This run uses the IHP SG13G2 PDK with a modified .lib file. The gates' delay, capacitance and power values were changed, so the results differ from those of the original IHP SG13G2. The other PDK files (.lef, .gds, wire RC) are unchanged.

===== src/rtl/img_row_packer.sv =====
// -----------------------------------------------------------------------------
// img_row_packer
//
// Packs a valid/ready stream of grayscale pixels into row words for the
// coprocessor image buffer. PIX_PER_WORD consecutive pixels form one word,
// with pixel 0 in the least significant byte. Completed words are written at
// sequential addresses 0..FRAME_WORDS-1, one frame per start pulse. The packer
// accepts one pixel per cycle with no bubbles. It raises frame_done with the
// final write of a frame.
//
// Ports
//   clk         system clock, all logic on posedge
//   rst         asynchronous active-high reset
//   start       single-cycle pulse, arms a new frame (ignored while busy)
//   pix_in      pixel data
//   pix_vld     pix_in valid
//   pix_rdy     packer can accept (handshake = pix_vld & pix_rdy)
//   we          buffer write enable (registered)
//   waddr       buffer write address (registered, held while we=0)
//   wdata       buffer write data (registered, held while we=0)
//   busy        high from start accept until frame done
//   frame_done  single-cycle pulse coinciding with the last write of a frame
// -----------------------------------------------------------------------------
module img_row_packer #(
    parameter int PIX_W        = 8,
    parameter int PIX_PER_WORD = 80,
    parameter int FRAME_WORDS  = 512
) (
    input  logic                                clk,
    input  logic                                rst,
    input  logic                                start,
    input  logic [PIX_W-1:0]                    pix_in,
    input  logic                                pix_vld,
    output logic                                pix_rdy,
    output logic                                we,
    output logic [$clog2(FRAME_WORDS)-1:0]      waddr,
    output logic [PIX_W*PIX_PER_WORD-1:0]       wdata,
    output logic                                busy,
    output logic                                frame_done
);

    localparam int WORD_W = PIX_W * PIX_PER_WORD;
    localparam int PCNT_W = $clog2(PIX_PER_WORD);
    localparam int ADDR_W = $clog2(FRAME_WORDS);
    // One extra bit so the word counter can represent FRAME_WORDS itself
    // after the final increment without aliasing back to address 0.
    localparam int WCNT_W = ADDR_W + 1;

    localparam logic [PCNT_W-1:0] PCNT_LAST = PCNT_W'(PIX_PER_WORD - 1);
    localparam logic [WCNT_W-1:0] WCNT_LAST = WCNT_W'(FRAME_WORDS - 1);

    typedef enum logic {
        S_IDLE = 1'b0,
        S_FILL = 1'b1
    } state_t;

    state_t              r_state;
    state_t              w_state_nxt;
    logic [PCNT_W-1:0]   r_pcnt;
    logic [WCNT_W-1:0]   r_wcnt;
    logic [WORD_W-1:0]   r_asm;

    logic                w_start_acc;
    logic                w_hs;
    logic                w_word_end;
    logic                w_frame_end;

    // -------------------------------------------------------------------------
    // Next-state and handshake decode
    // -------------------------------------------------------------------------
    always_comb begin
        // NOTE: every signal gets a default before the case so no path leaves
        // one unassigned, which would otherwise infer a latch.
        w_state_nxt = r_state;
        pix_rdy     = 1'b0;
        busy        = 1'b0;
        w_start_acc = 1'b0;
        w_hs        = 1'b0;
        w_word_end  = 1'b0;
        w_frame_end = 1'b0;

        case (r_state)
            S_IDLE: begin
                if (start) begin
                    w_start_acc = 1'b1;
                    w_state_nxt = S_FILL;
                end
            end
            S_FILL: begin
                pix_rdy     = 1'b1;
                busy        = 1'b1;
                w_hs        = pix_vld;
                w_word_end  = w_hs && (r_pcnt == PCNT_LAST);
                w_frame_end = w_word_end && (r_wcnt == WCNT_LAST);
                if (w_frame_end) begin
                    w_state_nxt = S_IDLE;
                end
            end
            default: begin
                w_state_nxt = S_IDLE;
            end
        endcase
    end

    // -------------------------------------------------------------------------
    // State register
    // -------------------------------------------------------------------------
    always_ff @(posedge clk or posedge rst) begin
        if (rst) begin
            // NOTE: non-blocking assignments in clocked blocks, so every
            // register samples pre-edge values regardless of statement order.
            r_state <= S_IDLE;
        end else begin
            r_state <= w_state_nxt;
        end
    end

    // -------------------------------------------------------------------------
    // Counters and registered write port
    // -------------------------------------------------------------------------
    always_ff @(posedge clk or posedge rst) begin
        if (rst) begin
            r_pcnt     <= '0;
            r_wcnt     <= '0;
            we         <= 1'b0;
            waddr      <= '0;
            wdata      <= '0;
            frame_done <= 1'b0;
        end else begin
            we         <= 1'b0;
            frame_done <= 1'b0;
            if (w_start_acc) begin
                r_pcnt <= '0;
                r_wcnt <= '0;
            end else if (w_hs) begin
                if (w_word_end) begin
                    // The last pixel bypasses the assembly register so the
                    // word is written on the same edge that accepts it.
                    wdata      <= {pix_in, r_asm[WORD_W-PIX_W-1:0]};
                    waddr      <= r_wcnt[ADDR_W-1:0];
                    we         <= 1'b1;
                    frame_done <= w_frame_end;
                    r_pcnt     <= '0;
                    r_wcnt     <= r_wcnt + WCNT_W'(1);
                end else begin
                    r_pcnt     <= r_pcnt + PCNT_W'(1);
                end
            end
        end
    end

    // -------------------------------------------------------------------------
    // Assembly register
    // -------------------------------------------------------------------------
    // NOTE: pure datapath storage is left without reset. Every byte is
    // rewritten before the word is emitted, so its power-up contents never
    // reach wdata.
    always_ff @(posedge clk) begin
        if (w_hs) begin
            r_asm[PIX_W*r_pcnt +: PIX_W] <= pix_in;
        end
    end

endmodule


===== config.mk =====
export PLATFORM = ihp-sg13g2
export DESIGN_NAME = img_row_packer
export DESIGN_NICKNAME = d
export VERILOG_FILES = /design/src/rtl/img_row_packer.sv
export SDC_FILE = /design/constraint.sdc
export NUM_CORES = 2
export LEC_CHECK = 0
export BUFFER_PORTS_ARGS = -buffer_cell sg13g2_buf_2
export CAP_MARGIN = 20
export CORE_ASPECT_RATIO = 1.2
export CORE_UTILIZATION = 60
export CTS_CLUSTER_DIAMETER = 150
export DETAILED_ROUTE_END_ITERATION = 8
export GPL_TIMING_DRIVEN = 0
export LIB_FILES = /design/modified/sg13g2_stdcell_typ_1p20V_25C.lib
export PLACE_DENSITY = 0.83
export SLEW_MARGIN = 20
export SYNTH_ARGS = -nofsm -noshare
export SYNTH_HDL_FRONTEND = slang
export SYNTH_SLANG_ARGS = --single-unit

===== constraint.sdc =====
create_clock -name clk -period 27 [get_ports clk]
set_input_delay 1.35 -clock clk [delete_from_list [all_inputs] [get_ports clk]]
set_output_delay 1.35 -clock clk [all_outputs]
set_load 0.05 [all_outputs]

===== ihp-sg13g2_excerpts/config.mk =====
# Some lines of ihp-sg13g2/config.mk
# The design's config.mk overrides what is set with ?=.
export DONT_USE_CELLS += \
sg13g2_lgcp_1 \
sg13g2_sighold \
sg13g2_slgcp_1 \
sg13g2_dfrbp_2
export MIN_ROUTING_LAYER    ?= Metal2
export MAX_ROUTING_LAYER    ?= Metal5

===== ihp-sg13g2_excerpts/tech.lef =====
# Some lines of ihp-sg13g2/lef/sg13g2_tech.lef
LAYER Metal1
  TYPE ROUTING ;
  DIRECTION HORIZONTAL ;
  PITCH 0.42 ;
  WIDTH 0.16 ;
END Metal1
LAYER Metal2
  TYPE ROUTING ;
  DIRECTION VERTICAL ;
  PITCH 0.48 ;
  WIDTH 0.20 ;
END Metal2
LAYER Metal3
  TYPE ROUTING ;
  DIRECTION HORIZONTAL ;
  PITCH 0.42 ;
  WIDTH 0.20 ;
END Metal3
LAYER Metal4
  TYPE ROUTING ;
  DIRECTION VERTICAL ;
  PITCH 0.48 ;
  WIDTH 0.20 ;
END Metal4
LAYER Metal5
  TYPE ROUTING ;
  DIRECTION HORIZONTAL ;
  PITCH 0.42 ;
  WIDTH 0.20 ;
END Metal5
# Some lines of ihp-sg13g2/lef/sg13g2_stdcell.lef
SITE CoreSite
  CLASS CORE ;
  SIZE 0.48 BY 3.78 ;
END CoreSite

===== ihp-sg13g2_excerpts/setRC.tcl =====
# Some lines of ihp-sg13g2/setRC.tcl
# Resistance in kohm and capacitance in pF, per um of wire. Final timing uses extracted values instead.
set_layer_rc -layer Metal2 -resistance 2.53519E-03 -capacitance 1.69121E-04
set_layer_rc -layer Metal3 -resistance 1.54329E-03 -capacitance 1.82832E-04
set_layer_rc -layer Metal4 -resistance 6.31424E-04 -capacitance 1.66454E-04
set_layer_rc -layer Metal5 -resistance 6.84051E-04 -capacitance 8.57431E-05
set_wire_rc -signal -resistance 2.07259E-03 -capacitance 1.73072E-04
set_wire_rc -clock -resistance 2.48603E-03 -capacitance 1.44812E-04

===== ihp-sg13g2_excerpts/modified/cells.lib =====
/* modified .lib (not the original values) */
/* Excerpt of the modified library that the flow read. Cells: for some kinds of gate, the type with
   the most total area after synthesis. It also covers part of the worst setup path after synthesis.
   Some of that path's arcs have their delay table, with only the index points near the path's slews
   and loads. Of an arc's conditions, only those that set its delay on the path are kept. The other
   tables are samples, cut to their first index points. Everything else is left out. */
/* /design/modified/sg13g2_stdcell_typ_1p20V_25C.lib (modified) */
library (sg13g2_stdcell_typ_1p20V_25C) {
  delay_model : table_lookup;
  capacitive_load_unit (1,pf);
  leakage_power_unit : "1pW";
  time_unit : "1ns";
  voltage_unit : "1V";
  nom_voltage : 1.2;
  power_lut_template (POWER_7x7ds1) {
    variable_1 : input_transition_time;
    variable_2 : total_output_net_capacitance;
  }
  lu_table_template (TIMING_DELAY_7x7ds1) {
    variable_1 : input_net_transition;
    variable_2 : total_output_net_capacitance;
  }
  power_lut_template (passive_POWER_7x1ds1) {
    variable_1 : input_transition_time;
  }
  cell (sg13g2_a21o_1) {
    area : 12.7008;
    cell_leakage_power : 93.3946;
    pin (X) {
      direction : "output";
      function : "((A1*A2)+B1)";
      timing () {
        related_pin : "A1";
        timing_sense : positive_unate;
        timing_type : combinational;
        cell_rise (TIMING_DELAY_7x7ds1) {
          index_1 ("0.0186, 0.0966, 0.174");
          index_2 ("0.001, 0.0234, 0.039");
          values ( \
            "0.0484612, 0.090876, 0.117284", \
            "0.0699858, 0.112475, 0.138871", \
            "0.0852402, 0.128404, 0.154819" \
          );
        }
      }
    }
    pin (A1) {
      direction : "input";
      capacitance : 0.00345133;
    }
    pin (A2) {
      direction : "input";
      capacitance : 0.00356532;
    }
    pin (B1) {
      direction : "input";
      capacitance : 0.00334217;
    }
  }
  cell (sg13g2_and2_1) {
    area : 9.072;
    cell_leakage_power : 89.4465;
    pin (X) {
      direction : "output";
      function : "(A*B)";
      timing () {
        related_pin : "A";
        timing_sense : positive_unate;
        timing_type : combinational;
        cell_rise (TIMING_DELAY_7x7ds1) {
          index_1 ("0.0186, 0.0966");
          index_2 ("0.001, 0.0234, 0.039");
          values ( \
            "0.0351377, 0.0715935, 0.0947561", \
            "0.0521982, 0.0891699, 0.112292" \
          );
        }
      }
    }
    pin (A) {
      direction : "input";
      capacitance : 0.00350873;
    }
    pin (B) {
      direction : "input";
      capacitance : 0.00349985;
    }
  }
  cell (sg13g2_buf_2) {
    area : 9.072;
    cell_leakage_power : 130.712;
    pin (X) {
      direction : "output";
      function : "A";
      timing () {
        related_pin : "A";
        timing_sense : positive_unate;
        timing_type : combinational;
        cell_fall (TIMING_DELAY_7x7ds1) {
          index_1 ("0.0186, 0.0966, 0.174");
          index_2 ("0.001, 0.0468");
          values ( \
            "0.0299134, 0.0600583", \
            "0.0476911, 0.078473", \
            "0.0593792, 0.0910944" \
          );
        }
      }
    }
    pin (A) {
      direction : "input";
      capacitance : 0.00330027;
    }
  }
  cell (sg13g2_dfrbpq_1) {
    area : 48.9888;
    cell_leakage_power : 306.31;
    pin (Q) {
      direction : "output";
      function : "IQ";
      timing () {
        related_pin : "CLK";
        timing_sense : non_unate;
        timing_type : rising_edge;
        cell_rise (TIMING_DELAY_7x7ds1) {
          index_1 ("0.0186, 0.0966, 0.174");
          index_2 ("0.001, 0.0234");
          values ( \
            "0.139118, 0.197185", \
            "0.172556, 0.231135", \
            "0.195401, 0.253873" \
          );
        }
      }
    }
    pin (CLK) {
      direction : "input";
      capacitance : 0.00335131;
      internal_power () {
        rise_power (passive_POWER_7x1ds1) {
          index_1 ("0.0186, 0.0966, 0.174");
          values ( \
            "0.00894791, 0.00863501, 0.00865639" \
          );
        }
      }
    }
    pin (D) {
      direction : "input";
      capacitance : 0.00171774;
    }
    pin (RESET_B) {
      direction : "input";
      capacitance : 0.00615486;
    }
    ff (IQ,IQN) {
      clear : "RESET_B'";
      clocked_on : "CLK";
      next_state : "D";
    }
  }
  cell (sg13g2_inv_1) {
    area : 5.4432;
    cell_leakage_power : 43.4722;
    pin (Y) {
      direction : "output";
      function : "!(A)";
      timing () {
        related_pin : "A";
        timing_sense : negative_unate;
        timing_type : combinational;
        cell_rise (TIMING_DELAY_7x7ds1) {
          index_1 ("0.0186, 0.0966, 0.174");
          index_2 ("0.001, 0.0234");
          values ( \
            "0.0123388, 0.0509381", \
            "0.0239, 0.0764274", \
            "0.0296756, 0.096618" \
          );
        }
      }
    }
    pin (A) {
      direction : "input";
      capacitance : 0.00364166;
    }
  }
  cell (sg13g2_mux2_1) {
    area : 18.144;
    cell_leakage_power : 91.1454;
    pin (X) {
      direction : "output";
      function : "(!S*A0)+(S*A1)";
      timing () {
        related_pin : "S";
        timing_sense : negative_unate;
        timing_type : combinational;
        when : "(A0 * !A1)";
        cell_fall (TIMING_DELAY_7x7ds1) {
          index_1 ("0.0966, 0.174");
          index_2 ("0.001, 0.0234");
          values ( \
            "0.125554, 0.173738", \
            "0.141084, 0.189182" \
          );
        }
      }
      internal_power () {
        related_pin : "S";
        rise_power (POWER_7x7ds1) {
          index_1 ("0.0186, 0.0966");
          index_2 ("0.001, 0.0234");
          values ( \
            "0.0118906, 0.0123892", \
            "0.0117709, 0.0122442" \
          );
        }
      }
    }
    pin (A0) {
      direction : "input";
      capacitance : 0.00333666;
    }
    pin (A1) {
      direction : "input";
      capacitance : 0.00346153;
    }
    pin (S) {
      direction : "input";
      capacitance : 0.00606037;
    }
  }
  cell (sg13g2_nand2_1) {
    area : 7.2576;
    cell_leakage_power : 43.0602;
    pin (Y) {
      direction : "output";
      function : "!(A*B)";
      internal_power () {
        related_pin : "B";
        rise_power (POWER_7x7ds1) {
          index_1 ("0.0186, 0.0966, 0.174");
          index_2 ("0.001, 0.0234, 0.039");
          values ( \
            "0.00138107, 0.00148553, 0.00146805", \
            "0.00127306, 0.00138915, 0.00139283", \
            "0.00135543, 0.00134549, 0.00137176" \
          );
        }
      }
    }
    pin (A) {
      direction : "input";
      capacitance : 0.00317452;
    }
    pin (B) {
      direction : "input";
      capacitance : 0.00327593;
    }
  }
  cell (sg13g2_nand3b_1) {
    area : 12.7008;
    pin (Y) {
      direction : "output";
      function : "!(!A_N*B*C)";
      timing () {
        related_pin : "B";
        timing_sense : negative_unate;
        timing_type : combinational;
        cell_fall (TIMING_DELAY_7x7ds1) {
          index_1 ("0.0186, 0.0966");
          index_2 ("0.001, 0.0234");
          values ( \
            "0.0275534, 0.0942858", \
            "0.0397037, 0.11071" \
          );
        }
      }
    }
    pin (A_N) {
      direction : "input";
      capacitance : 0.00244482;
    }
    pin (B) {
      direction : "input";
      capacitance : 0.0032704;
    }
    pin (C) {
      direction : "input";
      capacitance : 0.00328882;
    }
  }
  cell (sg13g2_nor2_1) {
    area : 7.2576;
    cell_leakage_power : 47.2664;
    pin (Y) {
      direction : "output";
      function : "!(A+B)";
    }
    pin (A) {
      direction : "input";
      capacitance : 0.00440899;
    }
    pin (B) {
      direction : "input";
      capacitance : 0.00423264;
    }
  }
  cell (sg13g2_nor3_1) {
    area : 9.072;
    pin (Y) {
      direction : "output";
      function : "!(A+B+C)";
      timing () {
        related_pin : "B";
        timing_sense : negative_unate;
        timing_type : combinational;
        cell_rise (TIMING_DELAY_7x7ds1) {
          index_1 ("0.0186, 0.0966");
          index_2 ("0.001, 0.0234");
          values ( \
            "0.0485036, 0.183712", \
            "0.0656084, 0.203248" \
          );
        }
      }
    }
    pin (A) {
      direction : "input";
      capacitance : 0.00436592;
    }
    pin (B) {
      direction : "input";
      capacitance : 0.00438228;
    }
    pin (C) {
      direction : "input";
      capacitance : 0.0042032;
    }
  }
  cell (sg13g2_o21ai_1) {
    area : 9.072;
    cell_leakage_power : 91.1808;
    pin (Y) {
      direction : "output";
      function : "!((A1+A2)*B1)";
      timing () {
        related_pin : "A1";
        timing_sense : negative_unate;
        timing_type : combinational;
        cell_rise (TIMING_DELAY_7x7ds1) {
          index_1 ("0.0186, 0.0966, 0.174");
          index_2 ("0.001, 0.0234");
          values ( \
            "0.0601573, 0.201264", \
            "0.0858135, 0.230429", \
            "0.102496, 0.255389" \
          );
        }
      }
    }
    pin (A1) {
      direction : "input";
      capacitance : 0.00401214;
    }
    pin (A2) {
      direction : "input";
      capacitance : 0.00397531;
    }
    pin (B1) {
      direction : "input";
      capacitance : 0.00381946;
    }
  }
  cell (sg13g2_or2_1) {
    area : 9.072;
    cell_leakage_power : 74.6817;
    pin (X) {
      direction : "output";
      function : "(A+B)";
      timing () {
        related_pin : "B";
        timing_sense : positive_unate;
        timing_type : combinational;
        cell_fall (TIMING_DELAY_7x7ds1) {
          index_1 ("0.0186, 0.0966");
          index_2 ("0.001, 0.0234");
          values ( \
            "0.079135, 0.138731", \
            "0.108539, 0.168931" \
          );
        }
      }
    }
    pin (A) {
      direction : "input";
      capacitance : 0.00291312;
    }
    pin (B) {
      direction : "input";
      capacitance : 0.0027106;
    }
  }
  cell (sg13g2_tiehi) {
    area : 7.2576;
    cell_leakage_power : 40.0656;
    pin (L_HI) {
      direction : "output";
      function : "1";
    }
  }
  cell (sg13g2_xor2_1) {
    area : 14.5152;
    cell_leakage_power : 140.461;
    pin (X) {
      direction : "output";
      function : "(A^B)";
      timing () {
        related_pin : "A";
        timing_sense : non_unate;
        timing_type : combinational;
        cell_rise (TIMING_DELAY_7x7ds1) {
          index_1 ("0.0186, 0.0966, 0.174");
          index_2 ("0.001, 0.0234");
          values ( \
            "0.0522663, 0.169694", \
            "0.0777322, 0.199153", \
            "0.0933165, 0.223951" \
          );
        }
      }
    }
    pin (A) {
      direction : "input";
      capacitance : 0.00597508;
    }
    pin (B) {
      direction : "input";
      capacitance : 0.00534103;
    }
  }
}

Results with the modified .lib:
; ---- Word level (Yosys, flattened, before mapping)
; Cells that the tools add are included.
[classes]
bitwise_logic = 2
add_sub_neg = 3
n_mux = 21
shifts = 2
magnitude_cmp = 0
eq_ne = 2
div = 0
mul = 0
reduce_logical = 6
[ops]
columns = operator, count
row1 = bitwise mux 640 bit, 1
row2 = "variable shift 8 x 34 -> 640 bit, first input constant", 1
row3 = indexed part select 8 x 34 -> 640 bit, 1
row4 = negation 10 -> 34 bit, 1
row5 = 2-to-1 mux 10 bit, 3
row6 = 2-to-1 mux 7 bit, 3
row7 = 2-to-1 mux 1 bit, 13
row8 = "adder 10 x 1 -> 10 bit, second input constant", 1
row9 = "equality test 10 x 9 -> 1 bit, second input constant", 1
row10 = "adder 7 x 1 -> 7 bit, second input constant", 1
row11 = "equality test 7 bit, second input constant", 1
row12 = nonzero test 2 bit, 2
row13 = AND reduction 3 bit, 1
row14 = logical AND 1 bit, 2
row15 = NOT 1 bit, 2
row16 = case mux 1 bit (2 select lines), 1
row17 = AND reduction 2 bit, 1
[totals]
mem_count = 0
latchBits = 0
regBits = 1309
wordCells = 44
mem_bits_rw = 0
inputBits = 12
output_inout_bits = 653
rom_bits = 0

; ---- Logic depth before layout (Yosys ltp)
[depth]
depth_word = 7
mapped_depth = 10
ltp_nobuf = 5

; ---- Least setup slack after synthesis
; OpenSTA, ideal clock, no wires.
[synth_path]
path_type = input -> register
start = input pix_vld
end = register r_asm[450]
arrival_time_ns = 1.873
setup_slack_ns = 25.021
t_required_ns = 26.894
path_buffers = 3
setup_ns = 0.106
cell_stages = 7
cell_sequence = nand3b_1 -> buf_2 -> or2_1 -> buf_2 -> nor3_1 -> buf_1 -> mux2_1
[synth_via]
elab_chain_cells = 1
[synth_rtl]
columns = item, line_no
row1 = start: declaration, 33  ; input logic pix_vld,
row2 = 2-to-1 mux 1 bit, 82  ; case (r_state)
row3 = end signal: indexed assignment, 160  ; r_asm[PIX_W*r_pcnt +: PIX_W] <= pix_in;
row4 = end: declaration, 61  ; logic [WORD_W-1:0] r_asm;
; Every way passes these cells.
; A chain may end at the register's enable or synchronous reset.

; ---- Worst setup path after layout
[layout_path]
start = input pix_vld
end = register wdata[630]
[layout_via]
elab_chain_cells = 3
word_cells_on_any_way = 4
cone_classes = 2 x mux / 2 x reduce/logical
[layout_rtl]
columns = item, line_no
row1 = logical AND 1 bit, 93  ; w_word_end = w_hs && (r_pcnt == PCNT_LAST);
row2 = 2-to-1 mux 1 bit, 82
row3 = AND reduction 3 bit (no source line) (*), -
row4 = end signal: assignment, 139  ; wdata <= {pix_in, r_asm[WORD_W-PIX_W-1:0]};
row5 = end: declaration, 37  ; output logic [PIX_W*PIX_PER_WORD-1:0] wdata,
; Every way passes the cells marked *; elsewhere a longest branch is shown, timed or not.

; ---- Cells and area after synthesis, for the excerpt's cell types
[synth_cell_usage]
columns = cell, count, total_area_um2
row1 = dfrbpq_1, 1301, 63734.4
row2 = mux2_1, 1098, 19922.1
row3 = nand2_1, 239, 1734.6
row4 = o21ai_1, 189, 1714.6
row5 = buf_2, 177, 1605.7
row6 = nor2_1, 50, 362.9
row7 = and2_1, 28, 254.0
row8 = xor2_1, 8, 116.1
row9 = a21o_1, 9, 114.3
row10 = nor3_1, 12, 108.9
row11 = nand3b_1, 8, 101.6
row12 = or2_1, 5, 45.4
row13 = inv_1, 8, 43.5
row14 = tiehi, 1, 7.3
row15 = other types (20), 194, 1879.7
row16 = total, 3327, 91745.1

; ---- Cell delays on the worst setup path before layout
; OpenSTA, ideal clock, no wires.
[synth_path_start]
path_type = input -> register
port_arrival_ns = 1.3500
[synth_arcs]
columns = cell, arc, edges, in_slew_ns, output_load_pF, arc_delay_ns, out_arrival_ns
row1 = nand3b_1, B->Y, rise->fall, 0.0000, 0.0032, 0.0312, 1.3812
row2 = buf_2, A->X, fall->fall, 0.0272, 0.0316, 0.0521, 1.4333
row3 = or2_1, B->X, fall->fall, 0.0295, 0.0032, 0.0892, 1.5225
row4 = buf_2, A->X, fall->fall, 0.0265, 0.0420, 0.0587, 1.5813
row5 = nor3_1, B->Y, fall->rise, 0.0368, 0.0029, 0.0639, 1.6452
row6 = buf_1, A->X, rise->rise, 0.0566, 0.0489, 0.0995, 1.7447
row7 = mux2_1, S->X, rise->fall, 0.1013, 0.0017, 0.1281, 1.8728
[synth_capture]
arrival_time_ns = 1.8728
t_required_ns = 26.8940
setup_slack_ns = 25.0212

Results with the modified .lib:
==> reports/metrics.yaml <==
arrival_ns: 2.44
ys_types: 34
clkTransAtPathRegs_ns: 0.01
first_pass_iters: 5
drtIter0Drc: 2454
drive_gt1_share_pct: 21.2
period_needed_ns: 2.34
setup_tns_ns: 0
synth_most_common_cell: "dfrbpq_1"
cp_slowest_cell: "buf_1"
syn_area_per_cell_um2: 27.6
post-route-period-util_pct: 8.68
taps: 0
max_cap_violations: 0
min_to: "r_asm[88]$_DFFE_PP_"
grt_max_degree: 17
reg2reg_slack_ns: 25.57
dr_wl_metal4_um: 8780
outcome: "finished with violations"
critPathKind: "input port to flip-flop"
port_buffers: 659
reg2regPathDepth: 12
r2r_end: "wdata[630]$_DFFE_PP0P_"
yosys_warnings: 1
worstSetupEndpointType: "flip-flop"
fanout_violations: 2
die_x_um: 392
setup_violations: 0
required_ns: 27.09
dieHeight_um: 463
ant_nets: 0
grt_pass1_vias: 33600
synth_ff_type: "dfrbpq_1"
max_slew_margin_pct: 83.3
ys_seq_elements: 1301
clock-sinks: 1301
synth_area_um2: 91700
min_path_type: "flip-flop to flip-flop"
cp_num_buf_inv: 9
p_per_area_nw_per_um2: 35.7
cp_max_fo: 8
post-route-drc-count: 0
r2r-start: "r_pcnt[2]$_DFFE_PP0P_"
yosysTopAreaCell: "dfrbpq_1"
post_drt_wl_per_cell_um: 42.5
power.leakage_nw: 2140
cts-buffers-inserted: 212
totalPowerFinal_mw: 4.08
synth_top_area_share_pct: 69.5
clock_latency_ns: 0.21
hold_depth: 2
grt_usage_pct: 15.1
path_cells: "buf_2, nand2_1, buf_2, buf_1, nor4_1, buf_2, buf_1, buf_4, buf_1, buf_2, buf_1, mux2_1"
grt_pass1_wl_um: 303000
cts-root-buf: "buf_16"
report.final.slew_viol_count: 0
nets: 5140
vias: 32400
start_util_pct: 60.8
viasPerCell: 6.31
dieArea_um2: 182000
dp_hpwl_um: 169000
violations: "max-fanout violations"
finalHoldViolations: 0
synthCells: 3327
tritoncts: "done"
hp-start: "r_asm[88]$_DFFE_PP_"
synthTopCellsByArea: "dfrbpq_1 (69%), mux2_1 (22%), nand2_1 (1.9%)"
fin_skew_ns: 0.0153
tightest_slew_ns: 0.419
max_stage_delay_ns: 0.17
cp_top_family: "buffers and inverters"
rsz0062_at_grt: "no"
postCtsResizedCells: 0
vdd_drop_max_v: 0.00107
gr-total-overflow: 0
ys_seq_area_share_pct: 69.5
gpl.final_weighted_congestion: 0.567
clk_path_buf_depth: 4
cp_num_cells: 12
holdBufCountCts: 0
coreArea_um2: 151000
rows: 112
timing.fmax_mhz: 427
cts_setup_buffers: 0
syn_to_final_growth_pct: 24.5
antenna_found_initial: 1
metal2Wirelength_um: 117000
routed_wl_um: 218000
start_kind: "input port"
htreeDepth: 5
synth_commonest_cells: "dfrbpq_1 (1301), mux2_1 (1098), nand2_1 (239)"
pin_count: 665
dr_wl_metal3_um: 93000
[through the flow]
step / cells / hold slack [ns] / utilization (%) / cell area [µm²] / worst slack (ns)
finish: 5131 / 0.225 / 75.7 / 114000 / 24.66
floorplan: 3958 / 0.204 / - / 96300 / 17.46
global placement: 4617 / 0.215 / 67.8 / 102000 / 13.81
global route: 5130 / 0.229 / 75.7 / 114000 / 24.67
detailed placement: 4914 / 0.216 / 69.2 / 104000 / 24.48
CTS: 5130 / 0.219 / 75.7 / 114000 / 24.74
[layout by cell type, fill, tap and decap left out, drive strengths merged, types with 10 or more instances in the layout]
master	count
nor4	10
nand4	13
nand3	17
tiehi	632
nand2	240
nor2	51
buf	1466
nor3	16
o21ai	189
dfrbpq	1301
mux2	1098
and2	28
[sequential cells by signal, summed over array words and instances, names as in the netlist]
signal / cells
r_wcnt: 10
r_state: 1
wdata: 640
we: 1
r_asm: 632
waddr: 9
r_pcnt: 7
frame_done: 1
[logic make-up (layout without fill, tap and decap cells)]
| group | Yosys count | after routing | share of synthesized area, % |
|---|---|---|---|
| XOR/XNOR | 11 | 11 | 0.174 |
| AND/OR/NAND/NOR | 410 | 410 | 3.63 |
| multiplexers | 1098 | 1098 | 21.7 |
| flip-flops | 1301 | 1301 | 69.5 |
| buffers and inverters | 302 | 1474 | 2.94 |
| AO/OA/AOI/OAI | 204 | 204 | 2.07 |
| other | 1 | 633 | 0.00791 |
[per-layer routing]
metal	GRT usage [%]	part of all wire (%)	up-vias
Metal3	23.0	43	869
Metal4	0.636	4.0	12
Metal2	38.3	53	15900
Metal1	-	-	15600
Metal5	0	0.013	-
[area by class of cell]
cell class	instances	area [µm²]
clock buffer	216	9780
sequential	1301	63700
tie	632	4590
multi-input combinational	1723	25300
antenna	1	5.44
buffer	294	2650
inverter	8	43.5
fill	5380	36700
timing repair buffer	956	8130
[worst max-delay path by stage]
stage                 start                      to  slack, ns
floorplan               rst    frame_done$_DFF_PP0_      17.46
global placement        rst  wdata[308]$_DFFE_PP0P_      13.81
detailed placement  pix_vld  wdata[631]$_DFFE_PP0P_      24.48
CTS                 pix_vld  wdata[637]$_DFFE_PP0P_      24.74
global route        pix_vld  wdata[637]$_DFFE_PP0P_      24.67
finish              pix_vld  wdata[630]$_DFFE_PP0P_      24.66
[where the power goes]
part / internal [mW] / switching (mW)
clock: 0.853 / 0.669
combinational: 0.0795 / 0.197
sequential: 2.24 / 0.0415
[tightest hold or removal path, delay by kind of cell (launching register included)]
kind / cells / cell delay (ns)
flops: 1 / 0.16
simple gates: 2 / 0.04
Note: power is estimated with default switching activity, not from simulation.
